File: src/rtl/sccb_master.sv
// SCCB master: single-register write/read with 1- or 2-byte address.
// Optional ACK checking is enabled by defining SCCB_ACK_CHECK_EN.
module sccb_master #(
  parameter int CLK_DIV    = 125,
  parameter int ADDR_BYTES = 1
) (
  input  logic                    xipMCLK,
  input  logic                    xipRESET,
  input  logic                    ipSTART,
  input  logic                    ipRW,
  input  logic [6:0]              ipID,
  input  logic [8*ADDR_BYTES-1:0] ipADDR,
  input  logic [7:0]              ipWDATA,
  output logic [7:0]              opRDATA,
  output logic                    opBUSY,
  output logic                    opDONE,
  output logic                    opNACK,
  output logic                    opSIO_C,
  output logic                    opSIO_D_OE,
  input  logic                    ipSIO_D
);

  localparam logic [2:0] S_IDLE   = 3'd0;
  localparam logic [2:0] S_START  = 3'd1;
  localparam logic [2:0] S_BIT    = 3'd2;
  localparam logic [2:0] S_STOP   = 3'd3;
  localparam logic [2:0] S_GAP    = 3'd4;
  localparam logic [2:0] S_FINISH = 3'd5;

  localparam logic [11:0] QMAX  = 12'(CLK_DIV - 1);
  localparam logic [1:0]  WLAST = 2'(ADDR_BYTES + 1);
  localparam logic [1:0]  RLAST = 2'(ADDR_BYTES);

  logic [2:0]  r_state;
  logic [11:0] r_qcnt;
  logic [1:0]  r_q;
  logic [3:0]  r_bit;
  logic [1:0]  r_byte;
  logic        r_phb;
  logic        r_rw;
  logic [6:0]  r_id;
  logic [15:0] r_addr;
  logic [7:0]  r_wdata;
  logic [7:0]  r_rsh;
  logic [7:0]  r_rdata;
  logic        r_nack;
  logic        r_done;
  logic        r_busy;
  logic        r_sioc;
  logic        r_oe;

  logic        w_tick;
  logic [7:0]  w_byte;
  logic        w_bitval;
  logic        w_rdbyte;
  logic        w_last;
  logic        w_sioc;
  logic        w_oe;

  assign w_tick   = (r_qcnt == QMAX);
  assign w_rdbyte = r_phb && (r_byte == 2'd1);
  assign w_last   = r_phb ? (r_byte == 2'd1)
                  : (r_byte == (r_rw ? RLAST : WLAST));
  assign w_bitval = r_bit[3] ? 1'b1
                  : w_byte[3'd7 - r_bit[2:0]];

  // Select the byte currently being shifted out
  always_comb begin
    w_byte = r_wdata;
    if (r_byte == 2'd0)
      w_byte = {r_id, r_phb};
    else if (r_phb)
      w_byte = 8'hFF;
    else if (r_byte == 2'd1)
      w_byte = (ADDR_BYTES == 2) ? r_addr[15:8]
                                 : r_addr[7:0];
    else if (r_byte == 2'd2 && ADDR_BYTES == 2)
      w_byte = r_addr[7:0];
  end

  // Decode bus levels from the phase and quarter
  always_comb begin
    w_sioc = 1'b1;
    w_oe   = 1'b0;
    unique case (r_state)
      S_START: begin
        w_sioc = (r_q == 2'd0);
        w_oe   = 1'b1;
      end
      S_BIT: begin
        w_sioc = (r_q == 2'd1) || (r_q == 2'd2);
        w_oe   = ~w_bitval;
      end
      S_STOP: begin
        w_sioc = (r_q != 2'd0);
        w_oe   = (r_q < 2'd2);
      end
      default: begin
        w_sioc = 1'b1;
        w_oe   = 1'b0;
      end
    endcase
  end

  // Transaction FSM, quarter timer and registered bus pins
  always_ff @(posedge xipMCLK) begin
    if (xipRESET) begin
      r_state <= S_IDLE;
      r_qcnt  <= '0;
      r_q     <= '0;
      r_bit   <= '0;
      r_byte  <= '0;
      r_phb   <= 1'b0;
      r_rw    <= 1'b0;
      r_id    <= '0;
      r_addr  <= '0;
      r_wdata <= '0;
      r_rsh   <= '0;
      r_rdata <= '0;
      r_nack  <= 1'b0;
      r_done  <= 1'b0;
      r_busy  <= 1'b0;
      r_sioc  <= 1'b1;
      r_oe    <= 1'b0;
    end else begin
      r_done <= 1'b0;
      r_sioc <= w_sioc;
      r_oe   <= w_oe;
      if (r_state == S_IDLE || r_state == S_FINISH || w_tick)
        r_qcnt <= '0;
      else
        r_qcnt <= r_qcnt + 12'd1;
      unique case (r_state)
        S_IDLE: begin
          if (ipSTART) begin
            r_rw    <= ipRW;
            r_id    <= ipID;
            r_addr  <= 16'(ipADDR);
            r_wdata <= ipWDATA;
            r_state <= S_START;
            r_q     <= '0;
            r_bit   <= '0;
            r_byte  <= '0;
            r_phb   <= 1'b0;
            r_busy  <= 1'b1;
            r_nack  <= 1'b0;
          end
        end
        S_START: begin
          if (w_tick) begin
            if (r_q == 2'd1) begin
              r_state <= S_BIT;
              r_q     <= '0;
              r_bit   <= '0;
              r_byte  <= '0;
            end else begin
              r_q <= r_q + 2'd1;
            end
          end
        end
        S_BIT: begin
          if (w_tick) begin
            r_q <= r_q + 2'd1;
            if (r_q == 2'd2 && !r_bit[3] && w_rdbyte)
              r_rsh <= {r_rsh[6:0], ipSIO_D};
`ifdef SCCB_ACK_CHECK_EN
            if (r_q == 2'd2 && r_bit[3] && !w_rdbyte && ipSIO_D)
              r_nack <= 1'b1;
`endif
            if (r_q == 2'd3) begin
              if (!r_bit[3]) begin
                r_bit <= r_bit + 4'd1;
              end else begin
                r_bit <= '0;
                if (w_last || r_nack)
                  r_state <= S_STOP;
                else
                  r_byte <= r_byte + 2'd1;
              end
            end
          end
        end
        S_STOP: begin
          if (w_tick) begin
            r_q <= r_q + 2'd1;
            if (r_q == 2'd3) begin
              if (r_rw && !r_phb && !r_nack) begin
                r_state <= S_GAP;
              end else begin
                r_state <= S_FINISH;
                r_done  <= 1'b1;
                r_busy  <= 1'b0;
                if (r_phb && !r_nack)
                  r_rdata <= r_rsh;
              end
            end
          end
        end
        S_GAP: begin
          if (w_tick) begin
            r_q <= r_q + 2'd1;
            if (r_q == 2'd3) begin
              r_state <= S_START;
              r_phb   <= 1'b1;
              r_byte  <= '0;
              r_bit   <= '0;
            end
          end
        end
        S_FINISH: r_state <= S_IDLE;
        default:  r_state <= S_IDLE;
      endcase
    end
  end

  assign opRDATA    = r_rdata;
  assign opBUSY     = r_busy;
  assign opDONE     = r_done;
  assign opSIO_C    = r_sioc;
  assign opSIO_D_OE = r_oe;
`ifdef SCCB_ACK_CHECK_EN
  assign opNACK     = r_nack;
`else
  assign opNACK     = 1'b0;
`endif

endmodule

File: config.mk
export PLATFORM = ihp-sg13g2
export DESIGN_NAME = sccb_master
export DESIGN_NICKNAME = d
export VERILOG_FILES = /design/src/rtl/sccb_master.sv
export SDC_FILE = /design/constraint.sdc
export NUM_CORES = 1
export LEC_CHECK = 0
export ABC_CLOCK_PERIOD_IN_PS = 1200
export BUFFER_PORTS_ARGS = -buffer_cell sg13g2_buf_2
export CAP_MARGIN = 25
export CORE_UTILIZATION = 30
export CTS_BUF_LIST = sg13g2_buf_2 sg13g2_buf_4 sg13g2_buf_8
export CTS_CLUSTER_SIZE = 7
export DETAILED_ROUTE_END_ITERATION = 6
export GPL_TIMING_DRIVEN = 0
export SLEW_MARGIN = 25
export SYNTH_ARGS = -nofsm -noshare
export SYNTH_HDL_FRONTEND = slang
export SYNTH_SLANG_ARGS = --single-unit
File: constraint.sdc
create_clock -name xipMCLK -period 1.2 [get_ports xipMCLK]
set_input_delay 0.12 -clock xipMCLK [delete_from_list [all_inputs] [get_ports xipMCLK]]
set_output_delay 0.12 -clock xipMCLK [all_outputs]
set_load 0.005 [all_outputs]
-- Yosys cells after proc, flatten, opt, wreduce, memory -nomap -nowiden
Index checks and enable logic that the tools add are counted.
- register bits after elaboration: 68
- bits in latches: 0
- memory bits (writable): 0
- memory bits (read-only): 0
- output and inout bits: 13
- memories: 0
- add/subtract/negate cells: 5
- multiply operators: 0
- divide/modulo/power cells: 0
- order comparisons: 2
- equality and inequality tests: 25
- shift operators: 0
- mux-type cells: 56
- bitwise gates (word level): 5
- reductions and logical operators: 29
- operators by type and width (cell ; count):
    $mux W3 ; 11
    $mux W4 ; 8
    $mux W2 ; 13
    $ne A2 B2 Y1 const B ; 13
    $mux W8 ; 3
    $pmux W4 S4 ; 1
    $pmux W3 S5 ; 1
    $add A12 B1 Y12 const B ; 1
    $eq A12 B7 Y1 const B ; 1
    $mux W1 ; 12
    $reduce_and A11 Y1 ; 1
    $reduce_and A10 Y1 ; 1
    $reduce_and A5 Y1 ; 2
    $pmux W2 S4 ; 1
    $reduce_and A4 Y1 ; 2
    $reduce_and A8 Y1 ; 1
    $eq A3 B2 Y1 const B ; 2
    $eq A3 B3 Y1 const B ; 2
    $pmux W1 S3 ; 2
    $pmux W2 S3 ; 1
    $reduce_bool A2 Y1 ; 3
    $not A1 Y1 ; 5
    $add A2 B1 Y2 const B ; 2
    $add A4 B1 Y4 const B ; 1
    22 further kinds ; 32

-- Depth between registers and ports, before layout
Gate-level depths: netlist of run 1.
- depth in word-level cells: 9
- depth in mapped cells: 9
- gate-level depth less buffers: 6

-- Least setup slack after synthesis of run 1
No wires, ideal clock.
- path type: flip-flop to flip-flop
- from: register r_qcnt[7]
- to: register r_rsh[0]
- setup time: 0.122 ns
- arrival: 1.201 ns
- slack: -0.123 ns
- stages on the path, launching flop included: 6
- period minus slack after synthesis: 1.323 ns
- cell sequence: dfrbpq_1 -> nor4_2 -> and4_1 -> nand3_1 -> nor4_2 -> mux2_1
- word-level cells in the longest chain between the ends: 2
- ends and longest elaborated chain (element ; line ; RTL):
    start, declared ; 35 ; logic [11:0] r_qcnt;
    start signal, assigned ; 132 ; r_qcnt <= r_qcnt + 12'd1;
    $eq A12 B7 Y1 ; 60 ; assign w_tick = (r_qcnt == QMAX);
    $reduce_and A3 Y1 (no source line) ; n/a ;
    end signal, assigned ; 165 ; r_rsh <= {r_rsh[6:0], ipSIO_D};
    end, declared ; 44 ; logic [7:0] r_rsh;
No other way between the ends.
A chain may end at the register's enable or synchronous reset.

-- Final worst setup path of run 1
- from: register r_qcnt[11]
- to: register r_rsh[5]
Same word-level chain as after synthesis.

==> results of run 1 <==
[metal layers]
| layer | global-route usage [%] | routed length (µm) | vias to the layer above | share of wire (%) |
|---|---|---|---|---|
| Metal5 | 0 | 0 | - | 0 |
| Metal4 | 0 | 834 | 0 | 6.1 |
| Metal3 | 8.53 | 5600 | 126 | 41 |
| Metal2 | 15.2 | 7190 | 1453 | 53 |
| Metal1 | - | - | 1696 | - |
[worst min path at each step]
stage          cells after the start  slack (ns)         end
2_1_floorplan                      2        0.23   r_addr[0]
3_3_place_gp                       2        0.28  opRDATA[0]
3_5_place_dp                       2        0.28  opRDATA[0]
4_1_cts                            3        0.05  r_wdata[1]
5_1_grt                            3        0.05   r_addr[6]
6_report                           3        0.06  r_wdata[1]
[timing repair]
action / CTS / global route
setup buffers: 22 / 10
pin swaps: 27 / 22
resized for setup: 71 / 37
setup endpoints to repair: 56 / 57
hold buffers: 0 / 0
endpoints found under the hold margin: 0 / 0
[stage by stage]
stage          setup WS, ns  instances  TNS [ns]  hold WS, ns  instance area [µm²]
2_1_floorplan        -0.117        468    -0.863        0.226                 6960
3_3_place_gp         -0.359        507     -6.80        0.278                 7310
3_5_place_dp         -0.354        531    -11.96        0.283                 7490
4_1_cts              -0.154        580     -1.89       0.0452                 8430
5_1_grt              -0.197        588     -4.17       0.0456                 8670
6_report             -0.126        588     -2.12       0.0624                 8670
[kinds of logic (layout without fill, tap and decap cells)]
group	after synthesis	in the layout	synth area share, %
simple gates	193	193	25.4
flops	68	68	51.6
compound gates	76	76	11.4
buf+inv	34	154	4.30
mux	15	15	4.22
xor+xnor	13	13	2.92
other cells	2	69	0.225
[critical path, delay by kind of cell (launching register included)]
family        cells  cell delay [ns]
mux               1             0.16
simple gates      4             0.65
flops             1             0.19
buf+inv           2             0.21
[registers in the layout, summed over array words and instances (netlist names)]
name	count
r_rsh	8
r_rw	1
r_state	3
r_phb	1
opRDATA	8
r_bit	4
opSIO_D_OE	1
opDONE	1
r_qcnt	12
opSIO_C	1
r_q	2
r_addr	8
r_id	7
opBUSY	1
r_wdata	8
r_byte	2
[layout by cell type (no fill, tap or decap), types with 3 or more instances in the layout]
| cell type | instances |
|---|---|
| nor2_1 | 28 |
| mux2_1 | 15 |
| a22oi_1 | 5 |
| nand2_2 | 13 |
| xor2_1 | 7 |
| and3_2 | 3 |
| nand2b_1 | 20 |
| buf_4 | 3 |
| and2_1 | 5 |
| buf_2 | 57 |
| nand3_1 | 13 |
| buf_1 | 40 |
| nor2b_1 | 10 |
| nand4_1 | 5 |
| nor2_2 | 3 |
| dfrbpq_1 | 54 |
| nand2_1 | 65 |
| o21ai_1 | 15 |
| a21oi_2 | 10 |
| a21oi_1 | 39 |
| nor3_1 | 9 |
| inv_1 | 17 |
| nor3_2 | 3 |
| and2_2 | 4 |
| tiehi | 68 |
| dfrbpq_2 | 14 |
| buf_8 | 34 |
| or2_1 | 3 |
| a221oi_1 | 5 |
| xnor2_1 | 6 |
[synthesized netlist by cell type (all sizes together)]
cell type / count / area, µm²
or2: 3 / 27.2
and2: 9 / 83.5
o21ai: 15 / 136
nand3b: 2 / 25.4
buf: 28 / 245
nand2b: 21 / 196
tielo: 1 / 7.26
nor4: 2 / 43.5
xor2: 7 / 102
inv: 6 / 32.7
nand4: 5 / 54.4
a21oi: 49 / 445
nor2b: 11 / 99.8
nor2: 31 / 229
a221oi: 5 / 72.6
nor3: 12 / 116
and3: 4 / 50.8
a22oi: 5 / 54.2
dfrbpq: 68 / 3330
xnor2: 6 / 87.1
nand2: 78 / 566
nand3: 13 / 118
tiehi: 1 / 7.26
mux2: 15 / 272
a21o: 2 / 25.4
and4: 2 / 29.0
[power groups by stage]
| stage | sequential, µW | clock (µW) | combinational [µW] |
|---|---|---|---|
| after CTS | 3380 | 1820 | 1000 |
| after global routing | 3400 | 1920 | 1260 |
| after detailed placement | 3410 | 0 | 851 |
| final | 3380 | 1770 | 1150 |
| after floorplan | 3380 | 0 | 585 |
| after global placement | 3400 | 0 | 779 |
[layout make-up]
type                    count  area, µm²  share of cell area (%)
plain buffers              22        232                    2.68
clock buffers              20        428                    4.94
clock inverters            12       65.3                   0.753
inverters                   6       34.5                   0.398
multi-input cells         297       2970                    34.2
flip-flops and latches     68       3360                    38.7
tie cells                  69        501                    5.78
repair buffers             94       1080                    12.5
==> flow_metrics.py, run 1 <==
metrics = {
    "setup_path": {
        "crit_chain": "nor4_2 -> and4_2 -> nand3_1 -> nor4_2 -> buf_2 -> buf_8 -> mux2_1",
        "cp-endpoint": "r_rsh[5]",
        "crit_fanout": 8,
        "slowest_delay_ns": 0.21,
        "r2r_cells": 7,
        "start_kind": "flop",
        "crit_path_end_kind": "flop",
        "r2r-start": "r_qcnt[11]",
        "cpMostUsedCell": "nor4_2",
        "r2r_slack_ns": -0.13,
        "path_class": "flop to flop",
        "r2r-end": "r_rsh[5]",
        "crit_slowest_cell": "and4_2",
        "arrival_ns": 1.43,
        "crit_start": "r_qcnt[11]",
        "required_ns": 1.31,
    },
    "grt": {
        "grt_pass1_wl_um": 21500,
        "overflow": 0,
        "grt_pass1_vias": 3334,
        "grt_max_degree": 17,
        "track_usage_pct": 5.74,
        "antenna_found_initial": 0,
    },
    "logic_synthesis": {
        "synth_area_um2": 6460,
        "ys_ff_latch": 68,
        "avgSynthCellArea_um2": 16.1,
        "ys_warn_count": 1,
        "synth_cell_types": 34,
        "seq_area_frac_synth_pct": 51.6,
        "synthCells": 401,
    },
    "timing": {
        "rsz0062_at_grt": "yes",
        "tightestPinTransition_ns": 0.236,
        "period_minus_slack_ns": 1.33,
        "period_share_pct": 111,
        "final-hold-violation-count": 0,
        "setup_viol": 25,
        "setup_slack_ns": -0.126,
        "slew_headroom_pct": 90.6,
        "fanout_violations": 1,
        "fmax_mhz": 754,
        "maxSlewViolCount": 0,
        "finClkSkew_ns": 0.00519,
    },
    "worst_hold_path": {
        "hold_path.class": "input pin to flop",
        "hold_start": "ipWDATA[1]",
    },
    "placed_design": {
        "hpwl_um": 9790,
        "portBuffers": 39,
        "gp_congestion": 0.479,
    },
    "power_and_ir_drop": {
        "seqPwrFrac_pct": 53.7,
        "power_frac_comb_pct": 18.2,
        "p_leak_uw": 0.820,
        "p_switching_uw": 1340,
        "power.density_nw_per_um2": 727,
        "power_uw": 6300,
        "power_switching_share_pct": 21.3,
        "p_int_uw": 4960,
        "peakVddDrop_uv": 12700,
        "clockPowerShare_pct": 28.1,
    },
    "routing": {
        "wire_per_inst_um": 23.2,
        "routed_wl_um": 13600,
        "first_pass_iters": 4,
        "drt_iter0_drc": 269,
        "drcViolationCount": 0,
        "drtAntennaViolNets": 0,
        "via_per_inst": 5.57,
        "dr_total_vias": 3275,
    },
    "cells_and_area": {
        "area_delta_synth_final_pct": 34.3,
        "post-route-util_pct": 41.2,
        "antenna_cells": 0,
        "fin_nets": 603,
        "layout-drive-gt1-share_pct": 26.0,
        "fillers": 1302,
    },
    "clock_tree": {
        "cts_max_path_buffers": 2,
        "cts_tree": "done",
        "cts.sinks": 68,
        "htree_levels": 4,
        "numCtsBuffers": 17,
        "root_buffer": "buf_8",
        "clkTransAtPathRegs_ns": 0.03,
        "clk_latency_ns": 0.23,
    },
    "floorplan": {
        "die_y_um": 182,
        "std_cell_rows": 38,
        "die_x_um": 182,
        "taps": 0,
        "io_pins": 41,
        "core_area_um2": 21000,
        "dieArea_um2": 33000,
        "start_util_pct": 30.7,
    },
    "run": {
        "drv_cap": 0,
    },
    "outcome": {
        "outcome": "finished, violations left",
        "violations": "max-fanout violations, negative setup slack",
    },
}
No activity file was read; power rests on OpenSTA's default activity.
==> run 2: changes to the inputs <==
--- a/config.mk
+++ b/config.mk
@@ -13,6 +13,7 @@
 export CTS_CLUSTER_SIZE = 7
 export DETAILED_ROUTE_END_ITERATION = 6
 export GPL_TIMING_DRIVEN = 0
+export SETUP_SLACK_MARGIN = 0.05
 export SLEW_MARGIN = 25
 export SYNTH_ARGS = -nofsm -noshare
 export SYNTH_HDL_FRONTEND = slang
==> run 2 against run 1 <==
  * The run still ends with max-fanout violations, negative setup slack unresolved
  * Clock-buffer cell count did not move
  * Die area did not move
  * Global-route usage rose by 0.34 points
  * Total power rose by 6.8%
  * Worst hold slack got worse by 0.0026 ns
  * Critical endpoint is now r_bit[2]
==> flow_metrics.py, run 2 (synthesized netlist as in run 1, its figures left out) <==
metrics = {
    "floorplan": {
        "die_x_um": 182,
        "start_util_pct": 30.7,
        "die_y_um": 182,
        "io_pins": 41,
        "std_cell_rows": 38,
        "taps": 0,
        "dieArea_um2": 33000,
        "core_area_um2": 21000,
    },
    "placed_design": {
        "placedCellCount": 531,
        "gp_congestion": 0.477,
        "portBuffers": 39,
        "hpwl_um": 10200,
        "dpl_cell_area_um2": 7510,
    },
    "worst_hold_path": {
        "hold_path_end": "r_id[1]",
        "hold_start": "ipID[1]",
        "min_path_cells": 3,
        "hold_path.class": "input pin to flop",
    },
    "cells_and_area": {
        "area_delta_synth_final_pct": 42.7,
        "fin_area_um2": 9220,
        "largest-register": "r_qcnt",
        "layout-drive-gt1-share_pct": 33.6,
        "antenna_cells": 0,
        "largest_reg_flops": 12,
        "fin_nets": 620,
        "fillers": 1274,
        "ff_latch_area_um2": 3350,
        "layout.cells.most_common": "tiehi",
        "final_cell_mix": "68 x tiehi, 56 x buf_2, 55 x dfrbpq_1, 50 x buf_1, 48 x nand2_1",
        "fin_cells": 605,
        "multi_input_area_um2": 3170,
    },
    "timing": {
        "slew_headroom_pct": 88.3,
        "fmax_mhz": 720,
        "period_minus_slack_ns": 1.39,
        "timing.hold.ws_ns": 0.0598,
        "period_share_pct": 116,
        "fanout_violations": 1,
        "rsz0062_at_grt": "yes",
        "setup_viol": 29,
        "setup_slack_ns": -0.189,
        "final-hold-violation-count": 0,
        "finClkSkew_ns": 0.00500,
        "maxSlewViolCount": 0,
        "tightestPinTransition_ns": 0.295,
    },
    "setup_path": {
        "r2r-start": "r_qcnt[7]",
        "arrival_ns": 1.50,
        "r2r-end": "r_bit[2]",
        "r2r_slack_ns": -0.19,
        "r2r_cells": 9,
        "cpMostUsedCell": "buf_2",
        "cp_num_cells": 9,
        "crit_chain": "nor4_2 -> nand4_1 -> buf_2 -> buf_8 -> a221oi_1 -> buf_2 -> buf_2 -> a21oi_2 -> mux2_1",
        "path_buf_inv": 4,
        "crit_path_end_kind": "flop",
        "path_class": "flop to flop",
        "start_kind": "flop",
        "required_ns": 1.31,
        "crit_fanout": 3,
        "crit_family": "buffers and inverters",
        "crit_slowest_cell": "dfrbpq_2",
        "slowest_delay_ns": 0.19,
    },
    "routing": {
        "wire_per_inst_um": 24.4,
        "dr_total_vias": 3368,
        "drt_iter0_drc": 246,
        "drcViolationCount": 0,
        "via_per_inst": 5.57,
        "drtAntennaViolNets": 0,
        "routed_wl_um": 14700,
        "first_pass_iters": 4,
    },
    "power_and_ir_drop": {
        "peakVddDrop_uv": 5760,
        "power.density_nw_per_um2": 731,
        "p_int_uw": 5230,
        "p_leak_uw": 0.797,
        "power_switching_share_pct": 22.4,
        "power_frac_comb_pct": 22.8,
        "seqPwrFrac_pct": 50.3,
        "clockPowerShare_pct": 26.8,
        "p_switching_uw": 1510,
    },
    "run": {
        "drv_cap": 0,
    },
    "grt": {
        "grt_pass1_vias": 3351,
        "track_usage_pct": 6.08,
        "overflow": 0,
        "grt_max_degree": 17,
        "antenna_found_initial": 0,
        "grt_pass1_wl_um": 22400,
    },
    "clock_tree": {
        "cts_max_path_buffers": 2,
        "htree_levels": 4,
        "clk_latency_ns": 0.23,
        "numCtsBuffers": 17,
        "root_buffer": "buf_8",
        "cts_tree": "done",
        "clkTransAtPathRegs_ns": 0.03,
        "postCtsHoldBufs": 0,
        "cts.sinks": 68,
    },
    "outcome": {
        "violations": "max-fanout violations, negative setup slack",
        "outcome": "finished, violations left",
    },
}
-- run 2: changes by cell type in the layout (fill, tap and decap cells not counted), moves of 7 or more --
cell / previous run / this run
a21oi_1: 39 / 22
a21oi_2: 10 / 27
buf_1: 40 / 50
buf_16: 2 / 9
nand2_1: 65 / 48
nand2_2: 13 / 30
nor2_1: 28 / 18
nor2_2: 3 / 13
-- run 2: power groups by stage --
stage,registers (µW),clock network [µW],logic (µW)
2_1_floorplan,3380,0,589
3_3_place_gp,3400,0,788
3_5_place_dp,3400,0,866
4_1_cts,3380,1840,1120
5_1_grt,3400,1940,1660
6_report,3390,1810,1540
-- run 2: cell type report --
cell class              instances  area share, %
plain buffers                  25           4.31
clock buffers                  20           4.65
clock inverters                12          0.709
inverters                       6          0.374
multi-input cells             297           34.4
flip-flops and latches         68           36.4
tie cells                      69           5.43
repair buffers                108           13.8
-- run 2: worst max path at each step --
stage          startpoint  slack, ns  endpoint
5_1_grt         r_qcnt[7]      -0.28  r_bit[2]
2_1_floorplan   r_qcnt[4]      -0.12  r_rsh[0]
4_1_cts         r_qcnt[7]      -0.16  r_rsh[4]
6_report        r_qcnt[7]      -0.19  r_bit[2]
3_5_place_dp   r_state[2]      -0.37  r_rsh[2]
3_3_place_gp    r_qcnt[7]      -0.35  r_rsh[2]
-- run 2: stage by stage --
| stage | worst slack [ns] | TNS [ns] | total power, µW | utilization [%] |
|---|---|---|---|---|
| finish | -0.189 | -3.78 | 6730 | 43.8 |
| global route | -0.280 | -6.89 | 7000 | 43.8 |
| CTS | -0.158 | -2.64 | 6330 | 41.2 |
| detailed placement | -0.368 | -12.39 | 4270 | 35.7 |
| global placement | -0.346 | -5.58 | 4190 | 34.9 |
| floorplan | -0.117 | -0.863 | 3970 | - |
-- run 2: routing by layer --
| metal | track usage (%) | vias up | wire, µm | part of all wire, % |
|---|---|---|---|---|
| Metal5 | 0 | - | 0 | 0 |
| Metal3 | 8.85 | 120 | 6090 | 41 |
| Metal2 | 16.2 | 1513 | 7820 | 53 |
| Metal4 | 0.136 | 0 | 827 | 5.6 |
| Metal1 | - | 1735 | - | - |
-- run 2: timing repair --
action	4_1_cts	5_1_grt
setup buffers	32	21
pin swaps	28	38
setup endpoints to repair	61	60
resized for setup	90	80
-- run 2: worst register-to-register path, delay by kind of cell (launching register included) --
kind	cells	stage delay [ns]
buffers and inverters	4	0.44
AND/OR/NAND/NOR	2	0.32
AO/OA/AOI/OAI	2	0.21
flip-flops	1	0.19
multiplexers	1	0.12
==> run 3: changes to the inputs <==
--- a/config.mk
+++ b/config.mk
@@ -6,7 +6,7 @@
 export NUM_CORES = 1
 export LEC_CHECK = 0
 export ABC_CLOCK_PERIOD_IN_PS = 1200
-export BUFFER_PORTS_ARGS = -buffer_cell sg13g2_buf_2
+export BUFFER_PORTS_ARGS = -buffer_cell sg13g2_buf_4
 export CAP_MARGIN = 25
 export CORE_UTILIZATION = 30
 export CTS_BUF_LIST = sg13g2_buf_2 sg13g2_buf_4 sg13g2_buf_8
==> run 3 against run 2 <==
  * The flow still finishes with violations (max-fanout violations, negative setup slack)
  * Via count is 2.4% lower
  * Global-route usage fell by 0.21 points
  * Routed wire length decreased by 4.9%
  * Critical endpoint is now r_rsh[2]
  * Largest cell class unchanged
  * Total power is 5.1% lower
  * Register-to-register slack improved by 0.05 ns
  * First-iteration DRC count fell by 24%
  * Critical path depth fell by 3
  * Highest routed layer is now Metal5
  * Sequential power about the same
==> flow_metrics.py, run 3 (synthesized netlist as in run 1, its figures left out) <==
metrics = {
    "cells_and_area": {
        "ff_latch_area_um2": 3360,
        "area_delta_synth_final_pct": 40.9,
        "largest_reg_flops": 12,
        "final_cell_mix": "68 x tiehi, 65 x nand2_1, 54 x dfrbpq_1, 46 x buf_1, 45 x buf_4",
        "fillers": 1305,
        "fin_cells": 598,
        "antenna_cells": 0,
        "layout-drive-gt1-share_pct": 27.4,
        "fin_area_um2": 9090,
        "layout.cells.most_common": "tiehi",
        "multi_input_area_um2": 3010,
        "largest-register": "r_qcnt",
        "fin_nets": 613,
    },
    "power_and_ir_drop": {
        "seqPwrFrac_pct": 53.0,
        "peakVddDrop_uv": 16700,
        "clockPowerShare_pct": 27.9,
        "power_switching_share_pct": 21.4,
        "p_int_uw": 5020,
        "power.density_nw_per_um2": 703,
        "p_switching_uw": 1370,
        "p_leak_uw": 0.800,
        "power_frac_comb_pct": 19.1,
    },
    "setup_path": {
        "cpMostUsedCell": "nor4_2",
        "r2r_cells": 6,
        "path_buf_inv": 1,
        "crit_family": "simple AND/OR/NAND/NOR gates",
        "start_kind": "flop",
        "crit_slowest_cell": "nor4_2",
        "r2r_slack_ns": -0.13,
        "slowest_delay_ns": 0.24,
        "crit_path_end_kind": "flop",
        "crit_chain": "nor4_2 -> and4_2 -> nand3_1 -> nor4_2 -> buf_8 -> mux2_1",
        "arrival_ns": 1.44,
        "r2r-start": "r_qcnt[1]",
        "path_class": "flop to flop",
        "r2r-end": "r_rsh[2]",
        "crit_fanout": 8,
        "required_ns": 1.31,
    },
    "worst_hold_path": {
        "min_path_cells": 3,
        "hold_start": "ipID[2]",
        "hold_path_end": "r_id[2]",
        "hold_path.class": "input pin to flop",
    },
    "timing": {
        "final-hold-violation-count": 0,
        "period_minus_slack_ns": 1.33,
        "fanout_violations": 1,
        "tightestPinTransition_ns": 0.267,
        "rsz0062_at_grt": "yes",
        "finClkSkew_ns": 0.00687,
        "setup_slack_ns": -0.134,
        "slew_headroom_pct": 89.3,
        "maxSlewViolCount": 0,
        "timing.hold.ws_ns": 0.0625,
        "period_share_pct": 111,
        "fmax_mhz": 749,
        "setup_viol": 24,
    },
    "grt": {
        "grt_max_degree": 17,
        "overflow": 0,
        "grt_pass1_wl_um": 22000,
        "grt_pass1_vias": 3367,
        "track_usage_pct": 5.87,
        "antenna_found_initial": 0,
    },
    "clock_tree": {
        "cts_tree": "done",
        "root_buffer": "buf_8",
        "htree_levels": 4,
        "clk_latency_ns": 0.23,
        "cts.sinks": 68,
        "clkTransAtPathRegs_ns": 0.03,
        "cts_max_path_buffers": 2,
        "numCtsBuffers": 17,
    },
    "floorplan": {
        "dieArea_um2": 33000,
        "start_util_pct": 30.7,
        "die_x_um": 182,
        "std_cell_rows": 38,
        "io_pins": 41,
        "die_y_um": 182,
        "core_area_um2": 21000,
        "taps": 0,
    },
    "routing": {
        "via_per_inst": 5.50,
        "drtAntennaViolNets": 0,
        "wire_per_inst_um": 23.4,
        "routed_wl_um": 14000,
        "drcViolationCount": 0,
        "dr_total_vias": 3288,
        "first_pass_iters": 4,
        "drt_iter0_drc": 187,
    },
    "outcome": {
        "violations": "max-fanout violations, negative setup slack",
        "outcome": "finished, violations left",
    },
    "run": {
        "drv_cap": 0,
    },
    "placed_design": {
        "portBuffers": 39,
        "gp_congestion": 0.476,
        "placedCellCount": 531,
        "hpwl_um": 10200,
        "dpl_cell_area_um2": 7730,
    },
}
[run 3: changes by cell type in the layout (fill, tap and decap cells not counted), sizes merged]
cell,previous run,this run
buf,153,146
[run 3: layout make-up]
type,count,share of cell area (%)
Buffer,23,3.41
Clock buffer,20,4.71
Clock inverter,12,0.718
Inverter,6,0.379
Multi-Input combinational cell,297,33.1
Sequential cell,68,36.9
Tie cell,69,5.51
Timing Repair Buffer,103,15.2
[run 3: power groups by stage]
stage	Sequential (µW)	Clock, µW	Combinational (µW)
global route	3400	1920	1330
global placement	3400	0	818
floorplan	3380	0	589
finish	3390	1780	1220
CTS	3390	1820	1080
detailed placement	3410	0	897
[run 3: timing repair]
item / 4_1_cts / 5_1_grt
endpoints found under the setup margin: 60 / 55
pin swaps: 34 / 27
hold buffers: 0 / 0
resized for setup: 83 / 40
setup buffers: 25 / 16
[run 3: worst max path at each step]
stage | from | end | slack, ns | cells after the start
detailed placement | r_state[2] | r_rsh[3] | -0.34 | 8
finish | r_qcnt[1] | r_rsh[2] | -0.13 | 6
CTS | r_qcnt[7] | r_rsh[2] | -0.13 | 6
global placement | r_qcnt[7] | r_rsh[3] | -0.33 | 5
global route | r_qcnt[1] | opRDATA[6] | -0.25 | 10
floorplan | r_qcnt[4] | r_rsh[0] | -0.12 | 5
[run 3: worst min-delay path, cell delays in order]
cell and delay [ns]:
buf_4 0.06, nand2_1 0.03, a21oi_1 0.04
[run 3: per-layer routing]
metal / GRT usage [%] / wire length (µm)
Metal4: 0.0815 / 531
Metal5: 0 / 36
Metal2: 15.6 / 7650
Metal3: 8.59 / 5790
[run 3: stage by stage]
| step | util [%] | worst slack [ns] | total power, µW | TNS [ns] |
|---|---|---|---|---|
| after floorplan | - | -0.117 | 3970 | -0.863 |
| after global placement | 35.9 | -0.333 | 4220 | -5.61 |
| after detailed placement | 36.7 | -0.342 | 4310 | -12.30 |
| after CTS | 41.9 | -0.130 | 6280 | -1.63 |
| after global routing | 43.2 | -0.248 | 6650 | -5.35 |
| final | 43.2 | -0.134 | 6390 | -2.21 |
